The PDK used here is IHP SG13G2 with a modified .lib file: the timing, capacitance and power values were changed, while the .lef, .gds and wire RC files are unchanged. All results below are for the modified .lib, and differ from what the original PDK gives.

[src/rtl/level_cal_ctrl_if.sv]
// Command/sample/result bundle for the level calibration sequencer.
// Commands and sample_valid are single-cycle pulses; there is no back-pressure.
interface level_cal_ctrl_if #(
    parameter int W = 12
);
    logic         tick_1kHz;
    logic         clear_cmd;
    logic         saveH_cmd;
    logic         saveL_cmd;
    logic [W-1:0] sample;
    logic         sample_valid;
    logic [W-1:0] cal_low;
    logic [W-1:0] cal_high;
    logic         cal_ok;
    logic         err;
    logic         busy;
    logic [6:0]   level_pct;
    logic         level_valid;
    logic [1:0]   state_dbg;

    modport master (
        output tick_1kHz, clear_cmd, saveH_cmd, saveL_cmd, sample, sample_valid,
        input  cal_low, cal_high, cal_ok, err, busy, level_pct, level_valid, state_dbg
    );

    modport slave (
        input  tick_1kHz, clear_cmd, saveH_cmd, saveL_cmd, sample, sample_valid,
        output cal_low, cal_high, cal_ok, err, busy, level_pct, level_valid, state_dbg
    );
endinterface

[src/rtl/level_cal_ctrl.sv]
// Calibration/measurement sequencer: averages low/high capture points, validates the span
// and converts samples to a 0..100 percent level with a 7-step restoring divider.
module level_cal_ctrl #(
    parameter int W          = 12,
    parameter int AVG_LOG2   = 2,
    parameter int TIMEOUT_MS = 50,
    parameter int MIN_SPAN   = 16
) (
    input  logic              clk_100MHz,
    input  logic              reset,
    level_cal_ctrl_if.slave   bus
);
    localparam int AW   = W + AVG_LOG2;
    localparam int DW   = W + 7;
    localparam int MS_W = $clog2(TIMEOUT_MS + 1);
    localparam logic [MS_W-1:0]     MS_LAST  = MS_W'(TIMEOUT_MS - 1);
    localparam logic [AVG_LOG2:0]   CNT_LAST = (AVG_LOG2 + 1)'((1 << AVG_LOG2) - 1);

    typedef enum logic [1:0] {
        S_IDLE  = 2'd0,
        S_CAPT  = 2'd1,
        S_CHECK = 2'd2,
        S_CALC  = 2'd3
    } state_t;

    state_t              r_state;
    state_t              w_state_nxt;

    logic [W-1:0]        r_cal_low;
    logic [W-1:0]        r_cal_high;
    logic                r_hi_set;
    logic                r_lo_set;
    logic                r_cal_ok;
    logic                r_err;
    logic                r_pend_vld;
    logic                r_pend_hi;
    logic                r_tgt_hi;
    logic [AW-1:0]       r_acc;
    logic [AVG_LOG2:0]   r_cnt;
    logic [MS_W-1:0]     r_ms;
    logic [W-1:0]        r_n;
    logic [W-1:0]        r_d;
    logic [DW-1:0]       r_rem;
    logic [DW-1:0]       r_dsh;
    logic [6:0]          r_q;
    logic [3:0]          r_step;
    logic [6:0]          r_pct;
    logic                r_lvl_valid;

    logic                w_one;
    logic                w_both;
    logic                w_start_capt;
    logic                w_start_hi;
    logic                w_pend_load;
    logic                w_pend_clr;
    logic                w_err_set;
    logic                w_capt_add;
    logic                w_capt_done;
    logic                w_start_calc;
    logic                w_do_check;
    logic                w_calc_load;
    logic                w_span_ok;
    logic [AW-1:0]       w_acc_sum;
    logic [W-1:0]        w_avg;
    logic [W-1:0]        w_clamp;
    logic [DW-1:0]       w_n_ext;
    logic [DW-1:0]       w_n100;

    assign w_one     = bus.saveH_cmd ^ bus.saveL_cmd;
    assign w_both    = bus.saveH_cmd & bus.saveL_cmd;
    assign w_acc_sum = r_acc + AW'(bus.sample);
    assign w_avg     = W'(w_acc_sum >> AVG_LOG2);
    assign w_span_ok = ({1'b0, r_cal_high} >= ({1'b0, r_cal_low} + (W + 1)'(MIN_SPAN)));
    assign w_clamp   = (bus.sample < r_cal_low)  ? r_cal_low  :
                       (bus.sample > r_cal_high) ? r_cal_high : bus.sample;
    // n*100 built from shifts so the multiply stays adder-only
    assign w_n_ext   = DW'(r_n);
    assign w_n100    = (w_n_ext << 6) + (w_n_ext << 5) + (w_n_ext << 2);

    always_ff @(posedge clk_100MHz or posedge reset) begin
        if (reset) begin
            r_state <= S_IDLE;
        end else begin
            r_state <= w_state_nxt;
        end
    end

    always_comb begin
        w_state_nxt  = r_state;
        w_start_capt = 1'b0;
        w_start_hi   = 1'b0;
        w_pend_load  = 1'b0;
        w_pend_clr   = 1'b0;
        w_err_set    = 1'b0;
        w_capt_add   = 1'b0;
        w_capt_done  = 1'b0;
        w_start_calc = 1'b0;
        w_do_check   = 1'b0;
        w_calc_load  = 1'b0;
        if (bus.clear_cmd) begin
            w_state_nxt = S_IDLE;
        end else begin
            w_err_set = w_both;
            case (r_state)
                S_IDLE: begin
                    if (r_pend_vld) begin
                        w_start_capt = 1'b1;
                        w_start_hi   = r_pend_hi;
                        w_pend_clr   = 1'b1;
                        w_pend_load  = w_one;
                        w_state_nxt  = S_CAPT;
                    end else if (w_one) begin
                        w_start_capt = 1'b1;
                        w_start_hi   = bus.saveH_cmd;
                        w_state_nxt  = S_CAPT;
                    end else if (!w_both && r_cal_ok && bus.sample_valid) begin
                        w_start_calc = 1'b1;
                        w_state_nxt  = S_CALC;
                    end
                end
                S_CAPT: begin
                    w_pend_load = w_one;
                    if (bus.sample_valid) begin
                        w_capt_add = 1'b1;
                        if (r_cnt == CNT_LAST) begin
                            w_capt_done = 1'b1;
                            w_state_nxt = S_CHECK;
                        end
                    end
                    // a sample completing the capture wins over a same-cycle timeout
                    if (bus.tick_1kHz && !w_capt_done && (r_ms == MS_LAST)) begin
                        w_err_set   = 1'b1;
                        w_state_nxt = S_IDLE;
                    end
                end
                S_CHECK: begin
                    w_pend_load = w_one;
                    w_do_check  = 1'b1;
                    if (r_hi_set && r_lo_set && !w_span_ok) begin
                        w_err_set = 1'b1;
                    end
                    w_state_nxt = S_IDLE;
                end
                S_CALC: begin
                    w_pend_load = w_one;
                    if (r_step == 4'd8) begin
                        w_calc_load = 1'b1;
                        w_state_nxt = S_IDLE;
                    end
                end
                default: w_state_nxt = S_IDLE;
            endcase
        end
    end

    always_ff @(posedge clk_100MHz or posedge reset) begin
        if (reset) begin
            r_cal_low   <= '0;
            r_cal_high  <= '0;
            r_hi_set    <= 1'b0;
            r_lo_set    <= 1'b0;
            r_cal_ok    <= 1'b0;
            r_err       <= 1'b0;
            r_pend_vld  <= 1'b0;
            r_pend_hi   <= 1'b0;
            r_tgt_hi    <= 1'b0;
            r_acc       <= '0;
            r_cnt       <= '0;
            r_ms        <= '0;
            r_n         <= '0;
            r_d         <= '0;
            r_rem       <= '0;
            r_dsh       <= '0;
            r_q         <= '0;
            r_step      <= '0;
            r_pct       <= '0;
            r_lvl_valid <= 1'b0;
        end else begin
            r_lvl_valid <= 1'b0;
            if (bus.clear_cmd) begin
                r_cal_low  <= '0;
                r_cal_high <= '0;
                r_hi_set   <= 1'b0;
                r_lo_set   <= 1'b0;
                r_cal_ok   <= 1'b0;
                r_err      <= 1'b0;
                r_pend_vld <= 1'b0;
            end else begin
                if (w_err_set) begin
                    r_err <= 1'b1;
                end
                if (w_pend_load) begin
                    r_pend_vld <= 1'b1;
                    r_pend_hi  <= bus.saveH_cmd;
                end else if (w_pend_clr) begin
                    r_pend_vld <= 1'b0;
                end
                if (w_start_capt) begin
                    r_tgt_hi <= w_start_hi;
                    r_acc    <= '0;
                    r_cnt    <= '0;
                    r_ms     <= '0;
                end
                if (w_capt_add) begin
                    r_acc <= w_acc_sum;
                    r_cnt <= r_cnt + 1'b1;
                end
                if ((r_state == S_CAPT) && bus.tick_1kHz) begin
                    r_ms <= r_ms + 1'b1;
                end
                if (w_capt_done) begin
                    if (r_tgt_hi) begin
                        r_cal_high <= w_avg;
                        r_hi_set   <= 1'b1;
                    end else begin
                        r_cal_low <= w_avg;
                        r_lo_set  <= 1'b1;
                    end
                end
                if (w_do_check) begin
                    r_cal_ok <= r_hi_set && r_lo_set && w_span_ok;
                end
                if (w_start_calc) begin
                    r_n    <= w_clamp - r_cal_low;
                    r_d    <= r_cal_high - r_cal_low;
                    r_step <= '0;
                end
                if (r_state == S_CALC) begin
                    r_step <= r_step + 1'b1;
                    if (r_step == 4'd0) begin
                        r_rem <= w_n100;
                        r_dsh <= DW'(r_d) << 6;
                        r_q   <= '0;
                    end else if (r_step <= 4'd7) begin
                        // quotient fits in 7 bits because n <= d
                        if (r_rem >= r_dsh) begin
                            r_rem <= r_rem - r_dsh;
                            r_q   <= {r_q[5:0], 1'b1};
                        end else begin
                            r_q <= {r_q[5:0], 1'b0};
                        end
                        r_dsh <= r_dsh >> 1;
                    end
                end
                if (w_calc_load) begin
                    r_pct       <= r_q;
                    r_lvl_valid <= 1'b1;
                end
            end
        end
    end

    assign bus.cal_low     = r_cal_low;
    assign bus.cal_high    = r_cal_high;
    assign bus.cal_ok      = r_cal_ok;
    assign bus.err         = r_err;
    assign bus.busy        = (r_state != S_IDLE);
    assign bus.level_pct   = r_pct;
    assign bus.level_valid = r_lvl_valid;
    assign bus.state_dbg   = r_state;
endmodule

[src/flat_wrapper.sv]
// flat-port wrapper written by rule: the top's interface ports become plain ports
module level_cal_ctrl_flat 
#(
    parameter int W          = 12,
    parameter int AVG_LOG2   = 2,
    parameter int TIMEOUT_MS = 50,
    parameter int MIN_SPAN   = 16
)
  (clk_100MHz, reset, bus_tick_1kHz, bus_clear_cmd, bus_saveH_cmd, bus_saveL_cmd, bus_sample, bus_sample_valid, bus_cal_low, bus_cal_high, bus_cal_ok, bus_err, bus_busy, bus_level_pct, bus_level_valid, bus_state_dbg);
  level_cal_ctrl_if #(.W(W)) bus_i ();
  input  logic clk_100MHz;
  input  logic reset;
  input wire logic [$bits(bus_i.tick_1kHz)-1:0] bus_tick_1kHz;
  input wire logic [$bits(bus_i.clear_cmd)-1:0] bus_clear_cmd;
  input wire logic [$bits(bus_i.saveH_cmd)-1:0] bus_saveH_cmd;
  input wire logic [$bits(bus_i.saveL_cmd)-1:0] bus_saveL_cmd;
  input wire logic [$bits(bus_i.sample)-1:0] bus_sample;
  input wire logic [$bits(bus_i.sample_valid)-1:0] bus_sample_valid;
  output wire logic [$bits(bus_i.cal_low)-1:0] bus_cal_low;
  output wire logic [$bits(bus_i.cal_high)-1:0] bus_cal_high;
  output wire logic [$bits(bus_i.cal_ok)-1:0] bus_cal_ok;
  output wire logic [$bits(bus_i.err)-1:0] bus_err;
  output wire logic [$bits(bus_i.busy)-1:0] bus_busy;
  output wire logic [$bits(bus_i.level_pct)-1:0] bus_level_pct;
  output wire logic [$bits(bus_i.level_valid)-1:0] bus_level_valid;
  output wire logic [$bits(bus_i.state_dbg)-1:0] bus_state_dbg;
  assign bus_i.tick_1kHz = bus_tick_1kHz;
  assign bus_i.clear_cmd = bus_clear_cmd;
  assign bus_i.saveH_cmd = bus_saveH_cmd;
  assign bus_i.saveL_cmd = bus_saveL_cmd;
  assign bus_i.sample = bus_sample;
  assign bus_i.sample_valid = bus_sample_valid;
  assign bus_cal_low = bus_i.cal_low;
  assign bus_cal_high = bus_i.cal_high;
  assign bus_cal_ok = bus_i.cal_ok;
  assign bus_err = bus_i.err;
  assign bus_busy = bus_i.busy;
  assign bus_level_pct = bus_i.level_pct;
  assign bus_level_valid = bus_i.level_valid;
  assign bus_state_dbg = bus_i.state_dbg;
  level_cal_ctrl #(.W(W), .AVG_LOG2(AVG_LOG2), .TIMEOUT_MS(TIMEOUT_MS), .MIN_SPAN(MIN_SPAN)) u_core (.clk_100MHz(clk_100MHz), .reset(reset), .bus(bus_i));
endmodule
[config.mk]
export PLATFORM = ihp-sg13g2
export DESIGN_NAME = level_cal_ctrl_flat
export DESIGN_NICKNAME = d
export VERILOG_FILES = /design/src/rtl/level_cal_ctrl_if.sv /design/src/rtl/level_cal_ctrl.sv /design/src/flat_wrapper.sv
export SDC_FILE = /design/constraint.sdc
export NUM_CORES = 1
export LEC_CHECK = 0
export BUFFER_PORTS_ARGS = -buffer_cell sg13g2_buf_2
export CAP_MARGIN = 20
export CORE_ASPECT_RATIO = 1.2
export CORE_MARGIN = 22
export CORE_UTILIZATION = 40
export DETAILED_ROUTE_END_ITERATION = 10
export LIB_FILES = /design/modified/sg13g2_stdcell_typ_1p20V_25C.lib
export MAX_ROUTING_LAYER = Metal4
export PLACE_DENSITY = 0.52
export SLEW_MARGIN = 20
export SYNTH_ARGS = -nofsm -noshare
export SYNTH_HDL_FRONTEND = slang
export SYNTH_SLANG_ARGS = --single-unit
[constraint.sdc]
create_clock -name clk_100MHz -period 17.3 [get_ports clk_100MHz]
set_input_delay 1.73 -clock clk_100MHz [delete_from_list [all_inputs] [get_ports clk_100MHz]]
set_output_delay 1.73 -clock clk_100MHz [all_outputs]
set_load 0.03 [all_outputs]
[ihp-sg13g2_excerpts/config.mk]
# Some lines of ihp-sg13g2/config.mk
# A value set with ?= is a default, which the design's own settings replace.
export DONT_USE_CELLS += \
sg13g2_lgcp_1 \
sg13g2_sighold \
sg13g2_slgcp_1 \
sg13g2_dfrbp_2
export MIN_ROUTING_LAYER    ?= Metal2
export MAX_ROUTING_LAYER    ?= Metal5
[ihp-sg13g2_excerpts/tech.lef]
# Some lines of ihp-sg13g2/lef/sg13g2_tech.lef
LAYER Metal2
  TYPE ROUTING ;
  DIRECTION VERTICAL ;
  PITCH 0.48 ;
  WIDTH 0.20 ;
END Metal2
LAYER Metal3
  TYPE ROUTING ;
  DIRECTION HORIZONTAL ;
  PITCH 0.42 ;
  WIDTH 0.20 ;
END Metal3
LAYER Metal4
  TYPE ROUTING ;
  DIRECTION VERTICAL ;
  PITCH 0.48 ;
  WIDTH 0.20 ;
END Metal4
LAYER Metal5
  TYPE ROUTING ;
  DIRECTION HORIZONTAL ;
  PITCH 0.42 ;
  WIDTH 0.20 ;
END Metal5
# Some lines of ihp-sg13g2/lef/sg13g2_stdcell.lef
SITE CoreSite
  CLASS CORE ;
  SIZE 0.48 BY 3.78 ;
END CoreSite
[ihp-sg13g2_excerpts/setRC.tcl]
# Some lines of ihp-sg13g2/setRC.tcl
# Resistance in kohm and capacitance in pF, per um of wire. Final timing uses extracted values instead.
set_layer_rc -layer Metal2 -resistance 2.53519E-03 -capacitance 1.69121E-04
set_layer_rc -layer Metal3 -resistance 1.54329E-03 -capacitance 1.82832E-04
set_layer_rc -layer Metal4 -resistance 6.31424E-04 -capacitance 1.66454E-04
set_layer_rc -layer Metal5 -resistance 6.84051E-04 -capacitance 8.57431E-05
set_wire_rc -signal -resistance 2.07259E-03 -capacitance 1.73072E-04
set_wire_rc -clock -resistance 2.48603E-03 -capacitance 1.44812E-04
[ihp-sg13g2_excerpts/modified/cells.lib]
/* modified .lib (not the original values) */
/* An excerpt, not the whole library; the values are the modified ones that the flow read. Cells:
   for some kinds of gate, the type with the most total area after synthesis of run 1. Some cells of
   the worst setup path after layout of run 1 are included. Delay tables are given for some arcs of
   that path, cut to the rows and columns near its slews and loads. Of an arc's conditions, only
   those that set its delay on the path are kept. The other tables are samples, cut to their first
   index points. Other cells, attributes and tables are omitted. */
/* /design/modified/sg13g2_stdcell_typ_1p20V_25C.lib (modified) */
library (sg13g2_stdcell_typ_1p20V_25C) {
  delay_model : table_lookup;
  capacitive_load_unit (1,pf);
  leakage_power_unit : "1pW";
  time_unit : "1ns";
  voltage_unit : "1V";
  input_threshold_pct_fall : 50;
  input_threshold_pct_rise : 50;
  nom_voltage : 1.2;
  output_threshold_pct_fall : 50;
  output_threshold_pct_rise : 50;
  slew_lower_threshold_pct_fall : 20;
  slew_lower_threshold_pct_rise : 20;
  slew_upper_threshold_pct_fall : 80;
  slew_upper_threshold_pct_rise : 80;
  power_lut_template (POWER_7x7ds1) {
    variable_1 : input_transition_time;
    variable_2 : total_output_net_capacitance;
  }
  lu_table_template (TIMING_DELAY_7x7ds1) {
    variable_1 : input_net_transition;
    variable_2 : total_output_net_capacitance;
  }
  power_lut_template (passive_POWER_7x1ds1) {
    variable_1 : input_transition_time;
  }
  cell (sg13g2_a21oi_1) {
    area : 9.072;
    cell_leakage_power : 141.951;
    pin (Y) {
      direction : "output";
      function : "!((A1*A2)+B1)";
      timing () {
        related_pin : "B1";
        timing_sense : negative_unate;
        timing_type : combinational;
        when : "(A1 * !A2)";
        cell_fall (TIMING_DELAY_7x7ds1) {
          index_1 ("0.0966, 0.174, 0.3294");
          index_2 ("0.001, 0.0234, 0.039");
          values ( \
            "0.0524177, 0.143422, 0.188356", \
            "0.0662145, 0.184473, 0.237152", \
            "0.0839707, 0.24604, 0.313513" \
          );
        }
      }
    }
    pin (A1) {
      direction : "input";
      capacitance : 0.00259197;
    }
    pin (A2) {
      direction : "input";
      capacitance : 0.00262256;
    }
    pin (B1) {
      direction : "input";
      capacitance : 0.00247533;
    }
  }
  cell (sg13g2_and2_1) {
    area : 9.072;
    cell_leakage_power : 115.592;
    pin (X) {
      direction : "output";
      function : "(A*B)";
      timing () {
        related_pin : "A";
        timing_sense : positive_unate;
        timing_type : combinational;
        cell_fall (TIMING_DELAY_7x7ds1) {
          index_1 ("0.0186, 0.0966, 0.174");
          index_2 ("0.001, 0.0234");
          values ( \
            "0.0930278, 0.185292", \
            "0.148397, 0.242961", \
            "0.182907, 0.280116" \
          );
        }
      }
    }
    pin (A) {
      direction : "input";
      capacitance : 0.00213575;
    }
    pin (B) {
      direction : "input";
      capacitance : 0.00213034;
    }
  }
  cell (sg13g2_buf_1) {
    area : 7.2576;
    cell_leakage_power : 83.8409;
    pin (X) {
      direction : "output";
      function : "A";
      timing () {
        related_pin : "A";
        timing_sense : positive_unate;
        timing_type : combinational;
        cell_rise (TIMING_DELAY_7x7ds1) {
          index_1 ("0.0186, 0.0966");
          index_2 ("0.001, 0.0234, 0.039");
          values ( \
            "0.052683, 0.122234, 0.168424", \
            "0.0879528, 0.158182, 0.204448" \
          );
        }
      }
    }
    pin (A) {
      direction : "input";
      capacitance : 0.00192388;
    }
  }
  cell (sg13g2_dfrbpq_1) {
    area : 48.9888;
    cell_leakage_power : 536.042;
    pin (Q) {
      direction : "output";
      function : "IQ";
      timing () {
        related_pin : "CLK";
        timing_sense : non_unate;
        timing_type : rising_edge;
        cell_rise (TIMING_DELAY_7x7ds1) {
          index_1 ("0.0186, 0.0966, 0.174");
          index_2 ("0.001, 0.0234, 0.039");
          values ( \
            "0.262604, 0.372214, 0.444985", \
            "0.325723, 0.436299, 0.509265", \
            "0.368847, 0.47922, 0.552167" \
          );
        }
      }
    }
    pin (CLK) {
      direction : "input";
      capacitance : 0.00271429;
      internal_power () {
        rise_power (passive_POWER_7x1ds1) {
          index_1 ("0.0186, 0.0966, 0.174");
          values ( \
            "0.0086165, 0.00831519, 0.00833578" \
          );
        }
      }
    }
    pin (D) {
      direction : "input";
      capacitance : 0.00139123;
    }
    pin (RESET_B) {
      direction : "input";
      capacitance : 0.00498493;
    }
    ff (IQ,IQN) {
      clear : "RESET_B'";
      clocked_on : "CLK";
      next_state : "D";
    }
  }
  cell (sg13g2_inv_1) {
    area : 5.4432;
    cell_leakage_power : 68.0435;
    pin (Y) {
      direction : "output";
      function : "!(A)";
      timing () {
        related_pin : "A";
        timing_sense : negative_unate;
        timing_type : combinational;
        cell_rise (TIMING_DELAY_7x7ds1) {
          index_1 ("0.0186, 0.0966");
          index_2 ("0.001, 0.0234, 0.039");
          values ( \
            "0.037839, 0.15621, 0.235772", \
            "0.0732935, 0.234377, 0.317109" \
          );
        }
      }
    }
    pin (A) {
      direction : "input";
      capacitance : 0.00278143;
    }
  }
  cell (sg13g2_mux2_1) {
    area : 18.144;
    cell_leakage_power : 236.485;
    pin (X) {
      direction : "output";
      function : "(!S*A0)+(S*A1)";
      timing () {
        related_pin : "A0";
        timing_sense : positive_unate;
        timing_type : combinational;
        cell_rise (TIMING_DELAY_7x7ds1) {
          index_1 ("0.0186, 0.0966");
          index_2 ("0.001, 0.0234, 0.039");
          values ( \
            "0.1112, 0.2106, 0.27308", \
            "0.161187, 0.261055, 0.32367" \
          );
        }
      }
    }
    pin (A0) {
      direction : "input";
      capacitance : 0.00250249;
    }
    pin (A1) {
      direction : "input";
      capacitance : 0.00259615;
    }
    pin (S) {
      direction : "input";
      capacitance : 0.00454528;
    }
  }
  cell (sg13g2_nand2_1) {
    area : 7.2576;
    cell_leakage_power : 59.3093;
    pin (Y) {
      direction : "output";
      function : "!(A*B)";
    }
    pin (A) {
      direction : "input";
      capacitance : 0.00222217;
    }
    pin (B) {
      direction : "input";
      capacitance : 0.00229315;
    }
  }
  cell (sg13g2_nand4_1) {
    area : 10.8864;
    pin (Y) {
      direction : "output";
      function : "!(A*B*C*D)";
      timing () {
        related_pin : "D";
        timing_sense : negative_unate;
        timing_type : combinational;
        cell_fall (TIMING_DELAY_7x7ds1) {
          index_1 ("0.0966, 0.174");
          index_2 ("0.001, 0.0234, 0.039");
          values ( \
            "0.130553, 0.347982, 0.495474", \
            "0.1518, 0.376123, 0.524261" \
          );
        }
      }
    }
    pin (A) {
      direction : "input";
      capacitance : 0.00221069;
    }
    pin (B) {
      direction : "input";
      capacitance : 0.00231796;
    }
    pin (C) {
      direction : "input";
      capacitance : 0.00233238;
    }
    pin (D) {
      direction : "input";
      capacitance : 0.00230949;
    }
  }
  cell (sg13g2_nor2_1) {
    area : 7.2576;
    cell_leakage_power : 82.0943;
    pin (Y) {
      direction : "output";
      function : "!(A+B)";
    }
    pin (A) {
      direction : "input";
      capacitance : 0.0022501;
    }
    pin (B) {
      direction : "input";
      capacitance : 0.0021601;
    }
  }
  cell (sg13g2_nor3_1) {
    area : 9.072;
    pin (Y) {
      direction : "output";
      function : "!(A+B+C)";
      timing () {
        related_pin : "A";
        timing_sense : negative_unate;
        timing_type : combinational;
        cell_rise (TIMING_DELAY_7x7ds1) {
          index_1 ("0.0966, 0.174, 0.3294");
          index_2 ("0.001, 0.0234, 0.039");
          values ( \
            "0.114621, 0.339342, 0.492746", \
            "0.132016, 0.363645, 0.517289", \
            "0.155264, 0.407702, 0.563985" \
          );
        }
      }
    }
    pin (A) {
      direction : "input";
      capacitance : 0.00222813;
    }
    pin (B) {
      direction : "input";
      capacitance : 0.00223647;
    }
    pin (C) {
      direction : "input";
      capacitance : 0.00214508;
    }
  }
  cell (sg13g2_o21ai_1) {
    area : 9.072;
    cell_leakage_power : 74.7176;
    pin (Y) {
      direction : "output";
      function : "!((A1+A2)*B1)";
      timing () {
        related_pin : "A2";
        timing_sense : negative_unate;
        timing_type : combinational;
        cell_fall (TIMING_DELAY_7x7ds1) {
          index_1 ("0.174, 0.3294, 0.6408");
          index_2 ("0.001, 0.0234");
          values ( \
            "0.0978527, 0.256948", \
            "0.117392, 0.317472", \
            "0.137677, 0.40876" \
          );
        }
      }
      internal_power () {
        related_pin : "B1";
        rise_power (POWER_7x7ds1) {
          index_1 ("0.0186, 0.0966");
          index_2 ("0.001, 0.0234");
          values ( \
            "0.00169162, 0.0022046", \
            "0.00153842, 0.00196884" \
          );
        }
      }
    }
    pin (A1) {
      direction : "input";
      capacitance : 0.00262981;
    }
    pin (A2) {
      direction : "input";
      capacitance : 0.00260567;
    }
    pin (B1) {
      direction : "input";
      capacitance : 0.00250351;
    }
  }
  cell (sg13g2_or3_1) {
    area : 12.7008;
    cell_leakage_power : 129.238;
    pin (X) {
      direction : "output";
      function : "(A+B+C)";
      timing () {
        related_pin : "A";
        timing_sense : positive_unate;
        timing_type : combinational;
        cell_rise (TIMING_DELAY_7x7ds1) {
          index_1 ("0.0186, 0.0966, 0.174");
          index_2 ("0.001, 0.0234");
          values ( \
            "0.11491, 0.235311", \
            "0.187687, 0.308789", \
            "0.237165, 0.360211" \
          );
        }
      }
    }
    pin (A) {
      direction : "input";
      capacitance : 0.00176408;
    }
    pin (B) {
      direction : "input";
      capacitance : 0.00171879;
    }
    pin (C) {
      direction : "input";
      capacitance : 0.00163409;
    }
  }
  cell (sg13g2_xnor2_1) {
    area : 14.5152;
    cell_leakage_power : 111.017;
    pin (Y) {
      direction : "output";
      function : "!(A^B)";
      timing () {
        related_pin : "B";
        timing_sense : positive_unate;
        timing_type : combinational;
        when : "A";
        cell_rise (TIMING_DELAY_7x7ds1) {
          index_1 ("0.0966, 0.174");
          index_2 ("0.001, 0.0234");
          values ( \
            "0.13946, 0.23444", \
            "0.169134, 0.265357" \
          );
        }
      }
      internal_power () {
        related_pin : "B";
        rise_power (POWER_7x7ds1) {
          index_1 ("0.0186, 0.0966");
          index_2 ("0.001, 0.0234");
          values ( \
            "0.00517053, 0.00514904", \
            "0.00495136, 0.00505383" \
          );
        }
      }
    }
    pin (A) {
      direction : "input";
      capacitance : 0.00573423;
    }
    pin (B) {
      direction : "input";
      capacitance : 0.00519008;
    }
  }
}
# results with the modified .lib
-- After elaboration in Yosys (flattened, before gate mapping)
Index checks and enable logic that the tools add are counted.
- register bits: 137
- input port bits: 19
- output and inout port bits: 37
- add/subtract/negate cells: 10
- magnitude comparators: 5
- equal/unequal tests: 11
- multiplexer cells: 84
- bitwise logic cells: 3
- reduce and logical (&&, ||, !) cells: 37
- operators by type and width (cell ; number):
    2-to-1 mux 12 bit ; 8
    2-to-1 mux 19 bit ; 5
    2-to-1 mux 1 bit ; 50
    2-to-1 mux 14 bit ; 2
    subtractor 12 bit ; 2
    nonzero test 2 bit ; 10
    adder 18 x 17 -> 19 bit ; 1
    adder 19 x 14 -> 19 bit ; 1
    greater-or-equal comparator 19 bit ; 1
    subtractor 19 bit ; 1
    AND reduction 2 bit ; 9
    2-to-1 mux 2 bit ; 8
    adder 14 x 12 -> 14 bit ; 1
    2-to-1 mux 7 bit ; 2
    adder 12 x 5 -> 13 bit (second input constant) ; 1
    greater-or-equal comparator 12 x 13 -> 1 bit ; 1
    greater-than comparator 12 bit ; 1
    < comparator 12 bit ; 1
    2-to-1 mux 6 bit ; 2
    logical AND 1 bit ; 8
    2-to-1 mux 4 bit ; 2
    case mux 2 bit (4 select lines) ; 1
    AND reduction 4 bit ; 2
    adder 6 x 1 -> 6 bit (second input constant) ; 1
    other kinds (24) ; 29

-- Longest topological paths before layout
Gate-level depths: netlist of run 1.
- depth after elaboration: 13
- depth in mapped cells: 19
- mapped depth without buffers: 14

-- Worst setup path after synthesis of run 1
OpenSTA, ideal clock, no wires.
- kind: input to register
- from: in bus_sample[1]
- to: reg u_core.r_n[10]
- arrival time: 4.204 ns
- slack: 12.881 ns
- stages: 17
- path through: buf_1 -> xnor2_1 -> nand4_1 -> or4_1 -> buf_1 -> a21o_1 -> mux2_1 -> o21ai_1 -> a221oi_1 -> buf_1 -> nor4_1 -> nor3_1 -> o21ai_1 -> a221oi_1 -> nor3_1 -> xnor2_1 -> o21ai_1
- cells in the longest elaborated chain, start to end: 4
- RTL lines (what ; RTL line ; text):
    from (decl) ; flat_wrapper.sv:17 ; input wire logic [$bits(bus_i.sample)-1:0] bus_sample;
    greater-than comparator 12 bit ; level_cal_ctrl.sv:75 ; (bus.sample > r_cal_high) ? r_cal_high : bus.sample;
    2-to-1 mux 12 bit ; level_cal_ctrl.sv:75 ;
    2-to-1 mux 12 bit (*) ; level_cal_ctrl.sv:74 ; assign w_clamp = (bus.sample < r_cal_low) ? r_cal_low :
    subtractor 12 bit (*) ; level_cal_ctrl.sv:224 ; r_n <= w_clamp - r_cal_low;
    to (signal assigned) ; level_cal_ctrl.sv:224 ;
    to (decl) ; level_cal_ctrl.sv:41 ; logic [W-1:0] r_n;
Every way passes the cells marked *; elsewhere a longest branch is shown, timed or not.
A chain may end at the register's enable or synchronous reset.

-- Worst setup path in the final report of run 1
- from: in bus_sample[10]
- to: reg u_core.r_n[8]
Same word-level chain as after synthesis.

-- Cells and area after synthesis of run 1, for the excerpt's cell types
- instances and area (library cell ; number ; total area (um^2)):
    dfrbpq_1 ; 136 ; 6662.5
    o21ai_1 ; 220 ; 1995.8
    xnor2_1 ; 84 ; 1219.3
    nand2_1 ; 153 ; 1110.4
    a21oi_1 ; 106 ; 961.6
    buf_1 ; 125 ; 907.2
    nor2_1 ; 123 ; 892.7
    mux2_1 ; 27 ; 489.9
    nor3_1 ; 53 ; 480.8
    inv_1 ; 88 ; 479.0
    and2_1 ; 38 ; 344.7
    nand4_1 ; 17 ; 185.1
    or3_1 ; 10 ; 127.0
    types not in the excerpt (21) ; 345 ; 3847.3
    all cells ; 1525 ; 19703.4

-- Cell delays on the worst setup path of the routed design of run 1
Extracted parasitics: loads include the wires, and delays are computed at the effective capacitance, not at the whole load.
- kind: input to register
- arrival at the input port: 1.7300 ns
- arcs (library cell ; arc ; edges ; input wire delay (ns) ; slew at the input (ns) ; fanout ; output load (pF) ; cell delay (ns) ; arrival at the output (ns)):
    buf_2 ; A->X ; rise->rise ; 0.0001 ; 0.0001 ; 4 ; 0.0143 ; 0.0715 ; 1.8015
    buf_1 ; A->X ; rise->rise ; 0.0002 ; 0.0411 ; 6 ; 0.0267 ; 0.1422 ; 1.9439
    xnor2_1 ; B->Y ; rise->rise ; 0.0004 ; 0.1218 ; 1 ; 0.0045 ; 0.1642 ; 2.1085
    nand4_1 ; D->Y ; rise->fall ; 0.0000 ; 0.1138 ; 3 ; 0.0184 ; 0.3049 ; 2.4134
    nor3_1 ; A->Y ; fall->rise ; 0.0006 ; 0.2796 ; 2 ; 0.0062 ; 0.2046 ; 2.6186
    a221oi_1 ; A1->Y ; rise->fall ; 0.0000 ; 0.1458 ; 8 ; 0.0375 ; 0.3315 ; 2.9501
    nand3b_1 ; A_N->Y ; fall->fall ; 0.0005 ; 0.3046 ; 3 ; 0.0082 ; 0.2339 ; 3.1845
    and2_1 ; A->X ; fall->fall ; 0.0000 ; 0.1402 ; 3 ; 0.0134 ; 0.2211 ; 3.4057
    a221oi_1 ; B1->Y ; fall->rise ; 0.0001 ; 0.0890 ; 6 ; 0.0219 ; 0.3683 ; 3.7740
    nor4_1 ; A->Y ; rise->fall ; 0.0005 ; 0.3916 ; 1 ; 0.0026 ; 0.1479 ; 3.9224
    nor3_1 ; A->Y ; fall->rise ; 0.0000 ; 0.1041 ; 4 ; 0.0177 ; 0.2837 ; 4.2062
    o21ai_1 ; A2->Y ; rise->fall ; 0.0004 ; 0.2812 ; 3 ; 0.0139 ; 0.2188 ; 4.4253
    o21ai_1 ; A1->Y ; fall->rise ; 0.0001 ; 0.1585 ; 1 ; 0.0035 ; 0.1673 ; 4.5927
    nand2_1 ; A->Y ; rise->fall ; 0.0000 ; 0.1074 ; 3 ; 0.0099 ; 0.1208 ; 4.7136
    a221oi_1 ; A1->Y ; fall->rise ; 0.0001 ; 0.0950 ; 1 ; 0.0046 ; 0.1990 ; 4.9126
    a21oi_1 ; B1->Y ; rise->fall ; 0.0000 ; 0.1506 ; 1 ; 0.0019 ; 0.0666 ; 4.9793
- arrival time: 4.9793 ns
- data required time: 17.4617 ns
- slack: 12.4824 ns

# results with the modified .lib
==> metrics.md, run 1 <==
| Metric | Value |
|---|---|
| Final setup vio count | `0` |
| Reg2reg path depth | `15` |
| Gr ovfl total | `0` |
| Clock Sink Count | `136` |
| Post-CTS setup repair buffer count | `0` |
| Core ar. | `48900 um2` |
| # IOs | `56` |
| Yosys warns | `1` |
| Critical-path cell list | `buf_2 > buf_1 > xnor2_1 > nand4_1 > nor3_1 > a221oi_1 > nand3b_1 > and2_1 > a221oi_1 > nor4_1 > nor3_1 > o21ai_1 > o21ai_1 > nand2_1 > a221oi_1 > a21oi_1` |
| Initial antenna violation count | `0` |
| N_taps | `0` |
| Worst setup margin | `12.48 ns` |
| CTS Hold Buffers Added | `0` |
| Die area | `70800 um2` |
| Start of the worst register-to-register path | `u_core.r_n[2]$_DFFE_PP0P_` |
| Max transition margin | `75.0%` |
| Overall routing resource usage | `10.7%` |
| Finished Cell Area | `21400 um2` |
| Starting density of the core | `40.3%` |
| Crit path kind | `in2reg` |
| Antenna diodes | `0` |
| Power Density | `47.7 nW/um2` |
| H-tree Lvls | `5` |
| Syn avg cell area | `12.9 um2` |
| Vias per cell | `6.43` |
| Vias | `10400` |
| DR iter-0 viols | `641` |
| DR WL/cell | `25.7 um` |
| Die width | `247 um` |
| Area of the multi-input gates | `11300 um2` |
| Die Ht | `287 um` |
| Place WS | `12.10 ns` |
| Peak Freq | `0.208 GHz` |
| Placed insts | `1553` |
| Minimum clock period | `4.82 ns` |
| Worst vdd ir | `0.000752 V` |
| Power Total | `1.02 mW` |
| Layout area overhead | `8.78%` |
| Filler cells | `3084` |
| Fin. max-slew vios | `0` |
| Rows | `64` |
| Utilization after layout | `43.8%` |
| Worst skew pair latency | `0.38 ns` |
| RSZ-0062 raised after global routing | `no` |
| Class of the worst hold path | `reg2reg` |
| DRC Markers | `0` |
| Worst Path Arrival | `4.98 ns` |
| Synth Net Count | `1544` |
| Share of cells above drive strength 1 | `6.71%` |
| Largest net degree at the start of global routing | `17` |
| Global-route wire length before repair | `65200 um` |
| Post-route setup TNS | `0 ns` |
| Slowest CP cell | `a221oi_1` |
| DRT Pass-1 Iters | `5` |
| Port Buffers | `55` |
| CTS clk-pin slew, worst paths | `0.03 ns` |
| Root buffer cell | `buf_8` |
| Worst Setup EP | `u_core.r_n[8]$_DFFE_PP0P_` |
| Synth unique cells | `34` |
| Kind of start point of the critical path | `primary input` |
| Final wirelength | `41400 um` |
| FF/Latch Area | `6660 um2` |
| HPWL after DPL | `32700 um` |
| Slew @ Worst Pin | `0.627 ns` |
| Layout Nets | `1623` |
| Worst hold slack | `0.442 ns` |
| Worst EP required | `17.46 ns` |
| Maxcap violations | `0` |
| Register area share after synthesis | `33.8%` |
| Reg-to-reg slack, setup | `12.97 ns` |
| #FFs+latches synth | `136` |
| Hold Vio Cnt, Final | `0` |
| LEAKAGE | `2110 nW` |
| Antenna-violating nets left | `0` |
| CP peak stage delay | `0.37 ns` |
| Vias in the first global route | `10000` |
| Dpl cell area | `19900 um2` |
| Resized cells post-CTS | `0` |
| Max Root-Sink Buffers | `3` |
| Final critical-path share of the clock period | `27.8%` |
| Critical Path Source | `bus_sample[10]` |
| Worst path most repeated cell | `a221oi_1` |
| Worst R2R End | `u_core.r_rem[18]$_DFFE_PP0P_` |
| CTS buffer count | `49` |
| Failing checks | `max-fanout violations` |
| Cell Area, Synth | `19700 um2` |
| Mapped Cells | `1525` |
| Clock skew | `0.0109 ns` |
| Worst-path maximum fanout | `8` |
| CTS tree | `done` |
| RD Place Congestion | `0.614` |
| Hold Crit Depth | `2` |
| Post-route insts no fill | `1610` |
| Crit. End Element | `flip-flop` |
| Pins over their fanout limit | `1` |
| Status | `complete, but fails checks` |
-- routing by layer --
metal | vias to the layer above | share of wire (%) | global-route usage (%) | wire [um]
Metal1 | 5451 | - | - | -
Metal2 | 4665 | 56 | 21.0 | 23300
Metal3 | 242 | 41 | 11.1 | 16800
Metal4 | 0 | 3.3 | 0.0561 | 1380
Metal5 | - | 0 | - | 0
-- registers in the layout, indices dropped and copies added, names as in the netlist --
name,cells
u_core.r_q,7
u_core.bus.level_pct,7
u_core.r_tgt_hi,1
u_core.r_d,12
u_core.r_step,4
u_core.bus.cal_ok,1
u_core.r_rem,19
u_core.r_ms,6
u_core.r_hi_set,1
u_core.r_n,12
u_core.r_pend_vld,1
u_core.bus.cal_high,12
u_core.bus.level_valid,1
u_core.bus.state_dbg,2
u_core.r_pend_hi,1
u_core.bus.cal_low,12
u_core.r_dsh,18
u_core.r_acc,14
u_core.bus.err,1
u_core.r_cnt,3
u_core.r_lo_set,1
-- cells in the mapped netlist --
cell type / instances / area share (%)
a21o_1: 29 / 1.9
a21oi_1: 106 / 4.9
a221oi_1: 32 / 2.4
a22oi_1: 27 / 1.5
and2_1: 38 / 1.7
and3_1: 7 / 0.45
and3_2: 1 / 0.064
and4_1: 4 / 0.29
buf_1: 125 / 4.6
buf_16: 1 / 0.23
buf_2: 20 / 0.92
buf_4: 2 / 0.15
buf_8: 2 / 0.24
dfrbpq_1: 136 / 34
inv_1: 88 / 2.4
inv_2: 1 / 0.037
mux2_1: 27 / 2.5
nand2_1: 153 / 5.6
nand2_2: 1 / 0.055
nand2b_1: 49 / 2.3
nand3_1: 61 / 2.8
nand3b_1: 11 / 0.71
nand4_1: 17 / 0.94
nor2_1: 123 / 4.5
nor2_2: 1 / 0.055
nor2b_1: 34 / 1.6
nor3_1: 53 / 2.4
nor4_1: 17 / 0.94
o21ai_1: 220 / 10
or2_1: 10 / 0.46
or3_1: 10 / 0.64
or4_1: 4 / 0.29
xnor2_1: 84 / 6.2
xor2_1: 31 / 2.3
-- worst min path at each step --
stage / from / endpoint
after floorplan: u_core.r_d[9]$_DFFE_PP0P_ / u_core.r_d[9]$_DFFE_PP0P_
after global placement: u_core.r_d[9]$_DFFE_PP0P_ / u_core.r_d[9]$_DFFE_PP0P_
after detailed placement: u_core.r_d[7]$_DFFE_PP0P_ / u_core.r_d[7]$_DFFE_PP0P_
after CTS: u_core.r_d[9]$_DFFE_PP0P_ / u_core.r_d[9]$_DFFE_PP0P_
after global routing: u_core.r_d[6]$_DFFE_PP0P_ / u_core.r_d[6]$_DFFE_PP0P_
final: u_core.r_d[9]$_DFFE_PP0P_ / u_core.r_d[9]$_DFFE_PP0P_
-- worst max-delay path: cells and delay by family --
family	cells	cell delay, ns
AO/OA/AOI/OAI	6	1.36
XOR/XNOR	1	0.16
buffers and inverters	2	0.21
AND/OR/NAND/NOR	7	1.50
-- cells in the final DEF, fill, tap and decap left out, drive strengths merged, types with 8 or more instances in the layout --
cell    Yosys  layout
buf       150     227
o21ai     220     220
nand2     154     154
dfrbpq    136     136
nor2      124     124
a21oi     106     106
inv        89      97
xnor2      84      84
nand3      61      61
nor3       53      53
nand2b     49      49
and2       38      38
nor2b      34      34
a221oi     32      32
xor2       31      31
a21o       29      29
mux2       27      27
a22oi      27      27
nor4       17      17
nand4      17      17
nand3b     11      11
or3        10      10
or2        10      10
and3        8       8
-- kinds of logic (layout without fill, tap and decap cells) --
| family | count (synthesis) | in the layout | share of synthesized area [%] |
|---|---|---|---|
| AND/OR/NAND/NOR | 594 | 594 | 25.9 |
| AO/OA/AOI/OAI | 414 | 414 | 20.7 |
| buffers and inverters | 239 | 324 | 8.61 |
| flip-flops | 136 | 136 | 33.8 |
| XOR/XNOR | 115 | 115 | 8.47 |
| multiplexers | 27 | 27 | 2.49 |
-- layout make-up --
cell class	instances	area share, %
multi-input cells	1150	52.9
inverters	89	2.27
clock buffers	49	7.02
repair buffers	178	6.49
clock inverters	8	0.203
flip-flops and latches	136	31.1
-- power breakdown --
part           total, mW  internal (mW)  switching [mW]
sequential         0.459          0.414          0.0449
combinational      0.274         0.0955           0.178
clock              0.289          0.173           0.114
Power figures use the tool's default switching activity.
==> run 2, diff against run 1 <==
--- a/config.mk
+++ b/config.mk
@@ -5,6 +5,7 @@
 export SDC_FILE = /design/constraint.sdc
 export NUM_CORES = 1
 export LEC_CHECK = 0
+export ABC_AREA = 1
 export BUFFER_PORTS_ARGS = -buffer_cell sg13g2_buf_2
 export CAP_MARGIN = 20
 export CORE_ASPECT_RATIO = 1.2
@@ -13,7 +14,7 @@
 export DETAILED_ROUTE_END_ITERATION = 10
 export LIB_FILES = /design/modified/sg13g2_stdcell_typ_1p20V_25C.lib
 export MAX_ROUTING_LAYER = Metal4
-export PLACE_DENSITY = 0.52
+export PLACE_DENSITY = 0.55
 export SLEW_MARGIN = 20
 export SYNTH_ARGS = -nofsm -noshare
 export SYNTH_HDL_FRONTEND = slang
==> constraint.sdc (replaced) <==
create_clock -name clk_100MHz -period 4.1 [get_ports clk_100MHz]
set_input_delay 0.41 -clock clk_100MHz [delete_from_list [all_inputs] [get_ports clk_100MHz]]
set_output_delay 0.41 -clock clk_100MHz [all_outputs]
set_load 0.03 [all_outputs]
# results with the modified .lib
==> run 2 against run 1 <==
  * The flow still finishes with violations (max-fanout violations)
  * Clock skew increased by 0.00090 ns
  * Clock power increased to 4.2 times the previous value
  * Sequential power increased to 4.4 times the previous value
  * Routed wire length decreased by 22%
  * Largest cell class unchanged
  * Synthesized cell count decreased by 8.7%
  * Global-route usage decreased by 1.3 points
  * Register-to-register slack got worse by 12 ns
  * Die area decreased by 9.0%
==> metrics.md, run 2 <==
| Metric | Value |
|---|---|
| Worst skew pair latency | `0.38 ns` |
| Post-synth top area share | `37.9%` |
| Failing checks | `max-fanout violations` |
| Starting density of the core | `40.6%` |
| Most common cell after layout, fill and taps aside | `nor2_1` |
| Synth top cells by count | `nor2_1, nand2_1, inv_1` |
| Worst setup margin | `1.02 ns` |
| Register area share after synthesis | `37.9%` |
| Largest register by flop count | `u_core.r_rem` |
| Worst-path maximum fanout | `8` |
| Resized cells post-CTS | `0` |
| Die width | `235 um` |
| Port Buffers | `55` |
| Final wirelength | `32400 um` |
| CTS buffer count | `49` |
| Filler cells | `2784` |
| Die area | `64500 um2` |
| Worst vdd ir | `0.00257 V` |
| Syn avg cell area | `12.6 um2` |
| Worst EP required | `4.27 ns` |
| RSZ-0062 raised after global routing | `no` |
| Die Ht | `274 um` |
| Mapped Cells | `1392` |
| N_taps | `0` |
| Clock skew | `0.0118 ns` |
| Layout area overhead | `10.5%` |
| Post-CTS setup repair buffer count | `0` |
| Power Density | `263 nW/um2` |
| Max transition margin | `85.9%` |
| Clock Sink Count | `136` |
| RD Place Congestion | `0.615` |
| Cell Area, Synth | `17600 um2` |
| DRC Markers | `0` |
| FF/Latch Area | `6660 um2` |
| Peak Freq | `0.324 GHz` |
| Layout Nets | `1532` |
| Largest net degree at the start of global routing | `17` |
| Yosys warns | `1` |
| Synth Net Count | `1411` |
| Rows | `60` |
| Reg2reg path depth | `25` |
| CTS Hold Buffers Added | `0` |
| Gr ovfl total | `0` |
| Minimum clock period | `3.08 ns` |
| Vias per cell | `5.62` |
| Initial antenna violation count | `0` |
| Crit. End Element | `flip-flop` |
| HPWL after DPL | `25800 um` |
| DRT Pass-1 Iters | `4` |
| Placed insts | `1462` |
| Worst Path Arrival | `3.26 ns` |
| Status | `complete, but fails checks` |
| Max reg flops | `19` |
| Post-route insts no fill | `1519` |
| #FFs+latches synth | `136` |
| Class of the worst hold path | `in2reg` |
| Hold Crit Depth | `2` |
| Crit path kind | `reg2reg` |
| Share of cells above drive strength 1 | `14.8%` |
| Final setup vio count | `0` |
| CTS clk-pin slew, worst paths | `0.03 ns` |
| Ys flop type | `dfrbpq_1` |
| Kind of start point of the critical path | `flip-flop` |
| Antenna-violating nets left | `0` |
| Pins over their fanout limit | `1` |
| Synth unique cells | `37` |
| Fin. max-slew vios | `0` |
| Slew @ Worst Pin | `0.355 ns` |
| Post-route setup TNS | `0 ns` |
| Synth area leaders | `dfrbpq_1, nor2_1, nand2_1` |
| Vias | `8536` |
| Final critical-path share of the clock period | `75.2%` |
| Overall routing resource usage | `9.45%` |
| Global-route wire length before repair | `53200 um` |
| Core ar. | `43300 um2` |
| Place WS | `1.03 ns` |
| DR WL/cell | `21.4 um` |
| Hold Vio Cnt, Final | `0` |
| Antenna diodes | `0` |
| Synth area leader | `dfrbpq_1` |
| # IOs | `56` |
| Biggest regs | `u_core.r_rem (19), u_core.r_dsh (18), u_core.r_acc (14)` |
| CTS tree | `done` |
| DR iter-0 viols | `335` |
| Most instantiated library cell after synthesis | `nor2_1` |
| Maxcap violations | `0` |
| H-tree Lvls | `5` |
| Area of the multi-input gates | `9120 um2` |
| Max Root-Sink Buffers | `3` |
| LEAKAGE | `1830 nW` |
| Most frequent cells in the layout | `nor2_1, nand2_1, inv_1` |
| Root buffer cell | `buf_8` |
| Vias in the first global route | `8800` |
[run 2: layer usage]
layer   share of wire [%]  vias up  track usage, %  wire length, um
Metal1                  -     4716               -                -
Metal2                 55     3714            17.3            18000
Metal3                 43      106            10.7            13800
Metal4                1.9        0               0              621
Metal5                  0        -               -                0
[run 2: layout make-up]
cell class / count / area share (%)
inverters: 185 / 5.78
clock buffers: 49 / 7.74
repair buffers: 123 / 5.10
clock inverters: 8 / 0.224
flip-flops and latches: 136 / 34.3
multi-input cells: 1018 / 46.9
[run 2: critical path: stages, from the launching register on]
cell	delay (ns)
dfrbpq_1	0.49
inv_8	0.12
nor2_2	0.08
nor2_1	0.05
nor2b_2	0.06
nand3_1	0.15
nor2_2	0.09
nand2_2	0.07
nor2b_2	0.11
nor2_2	0.14
buf_1	0.21
nand2_1	0.09
o21ai_1	0.08
nor2b_1	0.17
o21ai_1	0.14
nor2b_2	0.13
nor2b_2	0.09
nor3_2	0.06
nor2b_2	0.11
nor3_2	0.06
nor2b_2	0.08
nor2b_2	0.06
nor2_2	0.05
nor2b_1	0.05
nor3_2	0.09
nor2b_2	0.05
[run 2: power by group]
part,switching (mW),internal (mW)
logic,1.25,0.637
registers,0.198,1.83
clock network,0.472,0.730
total,1.92,3.20
[run 2: kinds of logic after synthesis]
| family | count (synthesis) | synth area share, % |
|---|---|---|
| compound gates | 222 | 12.1 |
| xor+xnor | 56 | 4.62 |
| simple gates | 739 | 35.0 |
| mux | 1 | 0.103 |
| buf+inv | 238 | 10.3 |
| flops | 136 | 37.9 |
[run 2: final timing paths]
check | startpoint | to | slack [ns]
worst max-delay path | u_core.bus.cal_high[6]$_DFFE_PP0P_ | u_core.r_n[11]$_DFFE_PP0P_ | 1.02
worst min-delay path | bus_clear_cmd | u_core.bus.cal_ok$_DFFE_PP0P_ | 0.27
worst max register to register | u_core.bus.cal_high[6]$_DFFE_PP0P_ | u_core.r_n[11]$_DFFE_PP0P_ | 1.02
worst min register to register | u_core.r_d[11]$_DFFE_PP0P_ | u_core.r_dsh[17]$_DFFE_PP0P_ | 0.45
max in group asynchronous | reset | u_core.r_rem[7]$_DFFE_PP0P_ | 2.66
min in group asynchronous | reset | u_core.r_ms[5]$_DFFE_PP0P_ | 0.44
[run 2: stage by stage]
step | hold slack [ns] | total power [mW] | cell area (um2) | util (%)
4_1_cts | 0.233 | 5.17 | 19400 | 44.9
2_1_floorplan | 0.411 | 3.48 | 17600 | -
3_3_place_gp | 0.430 | 3.91 | 17900 | 41.3
3_5_place_dp | 0.443 | 3.94 | 17900 | 41.3
6_report | 0.268 | 5.11 | 19400 | 44.9
5_1_grt | 0.227 | 5.56 | 19400 | 44.9
==> run 3, diff against run 2 <==
--- a/config.mk
+++ b/config.mk
@@ -5,7 +5,7 @@
 export SDC_FILE = /design/constraint.sdc
 export NUM_CORES = 1
 export LEC_CHECK = 0
-export ABC_AREA = 1
+export ABC_AREA = 0
 export BUFFER_PORTS_ARGS = -buffer_cell sg13g2_buf_2
 export CAP_MARGIN = 20
 export CORE_ASPECT_RATIO = 1.2
@@ -14,7 +14,7 @@
 export DETAILED_ROUTE_END_ITERATION = 10
 export LIB_FILES = /design/modified/sg13g2_stdcell_typ_1p20V_25C.lib
 export MAX_ROUTING_LAYER = Metal4
-export PLACE_DENSITY = 0.55
+export PLACE_DENSITY = 0.54
 export SLEW_MARGIN = 20
 export SYNTH_ARGS = -nofsm -noshare
 export SYNTH_HDL_FRONTEND = slang
==> constraint.sdc (replaced) <==
create_clock -name clk_100MHz -period 2.69 [get_ports clk_100MHz]
set_input_delay 0.269 -clock clk_100MHz [delete_from_list [all_inputs] [get_ports clk_100MHz]]
set_output_delay 0.269 -clock clk_100MHz [all_outputs]
set_load 0.03 [all_outputs]
# results with the modified .lib
==> run 3 against run 2 <==
  * The run ends with max-fanout violations, negative setup slack unresolved
  * Highest routed layer unchanged
  * Final area increased by 26%
  * Clock skew is 0.00062 ns higher
  * Hold slack worse by 0.14 ns
  * Critical endpoint is now u_core.r_rem[16]$_DFFE_PP0P_
  * Combinational power rose by 13%
  * Sequential cell count stayed put
==> metrics.md, run 3 (synthesis results as in run 1) <==
| Metric | Value |
|---|---|
| Status | `complete, but fails checks` |
| Failing checks | `max-fanout violations, negative setup slack` |
| Initial antenna violation count | `0` |
| Place WS | `-0.496 ns` |
| Most frequent cells in the layout | `buf_1, o21ai_1, nand2_1` |
| CTS buffer count | `49` |
| Gr ovfl total | `0` |
| Slowest CP cell | `or4_1` |
| Crit path buffers/inverters | `6` |
| Max reg flops | `19` |
| Worst Path Arrival | `3.38 ns` |
| Most common cell after layout, fill and taps aside | `buf_1` |
| Crit. End Element | `flip-flop` |
| Pins over their fanout limit | `1` |
| Post-route insts no fill | `1939` |
| Worst skew pair latency | `0.38 ns` |
| Vias in the first global route | `11500` |
| RD Place Congestion | `0.609` |
| Largest net degree at the start of global routing | `17` |
| Biggest regs | `u_core.r_rem (19), u_core.r_dsh (18), u_core.r_acc (14)` |
| Worst EP required | `2.85 ns` |
| Rows | `64` |
| Utilization after layout | `50.2%` |
| CTS Hold Buffers Added | `0` |
| Placed insts | `1818` |
| Slew @ Worst Pin | `0.496 ns` |
| Power Total | `6.89 mW` |
| Largest register by flop count | `u_core.r_rem` |
| DR WL/cell | `23.2 um` |
| Final setup vio count | `42` |
| Final critical-path share of the clock period | `120%` |
| Global-route wire length before repair | `72300 um` |
| DRT Pass-1 Iters | `4` |
| Antenna diodes | `0` |
| RSZ-0062 raised after global routing | `yes` |
| Clock Sink Count | `136` |
| Worst vdd ir | `0.00551 V` |
| Layout area overhead | `24.5%` |
| FF/Latch Area | `6700 um2` |
| # IOs | `56` |
| HPWL after DPL | `35300 um` |
| Hold Vio Cnt, Final | `0` |
| Vias | `11600` |
| Crit path kind | `reg2reg` |
| Share of cells above drive strength 1 | `13.4%` |
| Worst setup margin | `-0.528 ns` |
| Max transition margin | `80.2%` |
| LEAKAGE | `1890 nW` |
| Core ar. | `48900 um2` |
| Die width | `247 um` |
| CTS tree | `done` |
| Fin. max-slew vios | `0` |
| Minimum clock period | `3.22 ns` |
| CP peak stage delay | `0.45 ns` |
| N_taps | `0` |
| Class of the worst hold path | `in2reg` |
| CTS clk-pin slew, worst paths | `0.03 ns` |
| Power Density | `281 nW/um2` |
| Area of the multi-input gates | `11700 um2` |
| H-tree Lvls | `5` |
| Die area | `70800 um2` |
| Antenna-violating nets left | `0` |
| Root buffer cell | `buf_8` |
| Layout Nets | `1949` |
| Final wirelength | `45100 um` |
| Kind of start point of the critical path | `flip-flop` |
| Largest delay share family, worst path | `compound AO/OA/AOI/OAI gates` |
| Filler cells | `2960` |
| DR iter-0 viols | `507` |
| Worst path most repeated cell | `buf_2` |
| Peak Freq | `0.311 GHz` |
| Starting density of the core | `40.3%` |
| Clock skew | `0.0124 ns` |
| Worst-path maximum fanout | `5` |
| Maxcap violations | `0` |
| Critical-path cell list | `xor2_1 > buf_2 > a221oi_1 > buf_2 > nor2_2 > o21ai_1 > a221oi_1 > or4_1 > buf_1 > o21ai_1 > buf_2 > a21o_1 > a221oi_1 > buf_2 > o21ai_1 > buf_2 > mux2_1 > o21ai_1 > a22oi_1` |
| Max Root-Sink Buffers | `3` |
| Overall routing resource usage | `11.9%` |
| Port Buffers | `55` |
| Die Ht | `287 um` |
| DRC Markers | `0` |
| Vias per cell | `5.96` |
## run 3: cell count changes in the layout (fill, tap and decap cells not counted), sizes merged, moves of 24 or more
cell | before | now
nand2b | 13 | 49
nor2 | 305 | 124
mux2 | 1 | 27
a21oi | 75 | 106
inv | 193 | 97
xnor2 | 39 | 84
a221oi | 3 | 32
o21ai | 126 | 220
nor2b | 70 | 34
and2 | 2 | 38
buf | 172 | 556
nand2 | 246 | 154
nand3 | 37 | 61
## run 3: worst paths after layout
check / startpoint / end / slack (ns) / depth (start not counted)
worst max-delay path: u_core.r_n[5]$_DFFE_PP0P_ / u_core.r_rem[16]$_DFFE_PP0P_ / -0.53 / 19
worst min-delay path: bus_clear_cmd / u_core.bus.cal_ok$_DFFE_PP0P_ / 0.12 / 2
worst max register to register: u_core.r_n[5]$_DFFE_PP0P_ / u_core.r_rem[16]$_DFFE_PP0P_ / -0.53 / 19
worst min register to register: u_core.r_d[7]$_DFFE_PP0P_ / u_core.r_d[7]$_DFFE_PP0P_ / 0.45 / 2
max in group asynchronous: reset / u_core.r_n[3]$_DFFE_PP0P_ / 1.56 / 5
min in group asynchronous: reset / u_core.r_ms[2]$_DFFE_PP0P_ / 0.28 / 2
## run 3: through the flow
step	hold WS [ns]	TNS, ns	cell area, um2
2_1_floorplan	0.414	-3.12	20100
3_3_place_gp	0.432	-10.82	22000
3_5_place_dp	0.440	-12.59	22000
4_1_cts	0.104	-8.91	24400
5_1_grt	0.110	-21.78	24500
6_report	0.123	-9.41	24500
## run 3: final cells by class
type	instances	share of cell area, %
multi-input cells	1150	47.6
clock inverters	8	0.177
repair buffers	504	16.7
flip-flops and latches	136	27.3
inverters	89	2.06
clock buffers	52	6.22
## run 3: report_power, final
group          switching [mW]  internal [mW]  total (mW)
Combinational            1.36          0.774        2.13
Clock                   0.752           1.12        1.88
Sequential              0.224           2.66        2.89
Total                    2.33           4.56        6.89
## run 3: timing repair
item                       4_1_cts  5_1_grt
resized for setup               48       48
pin swaps                       88       96
cloned                           0        0
setup endpoints to repair       45       58
hold endpoints to repair         0        0
setup buffers                   70       32
## run 3: routing by layer
metal	vias to the layer above	wire (um)	GRT usage (%)
Metal5	-	0	-
Metal4	0	1900	0.243
Metal2	5149	25400	23.4
Metal1	6115	-	-
Metal3	288	17800	12.0
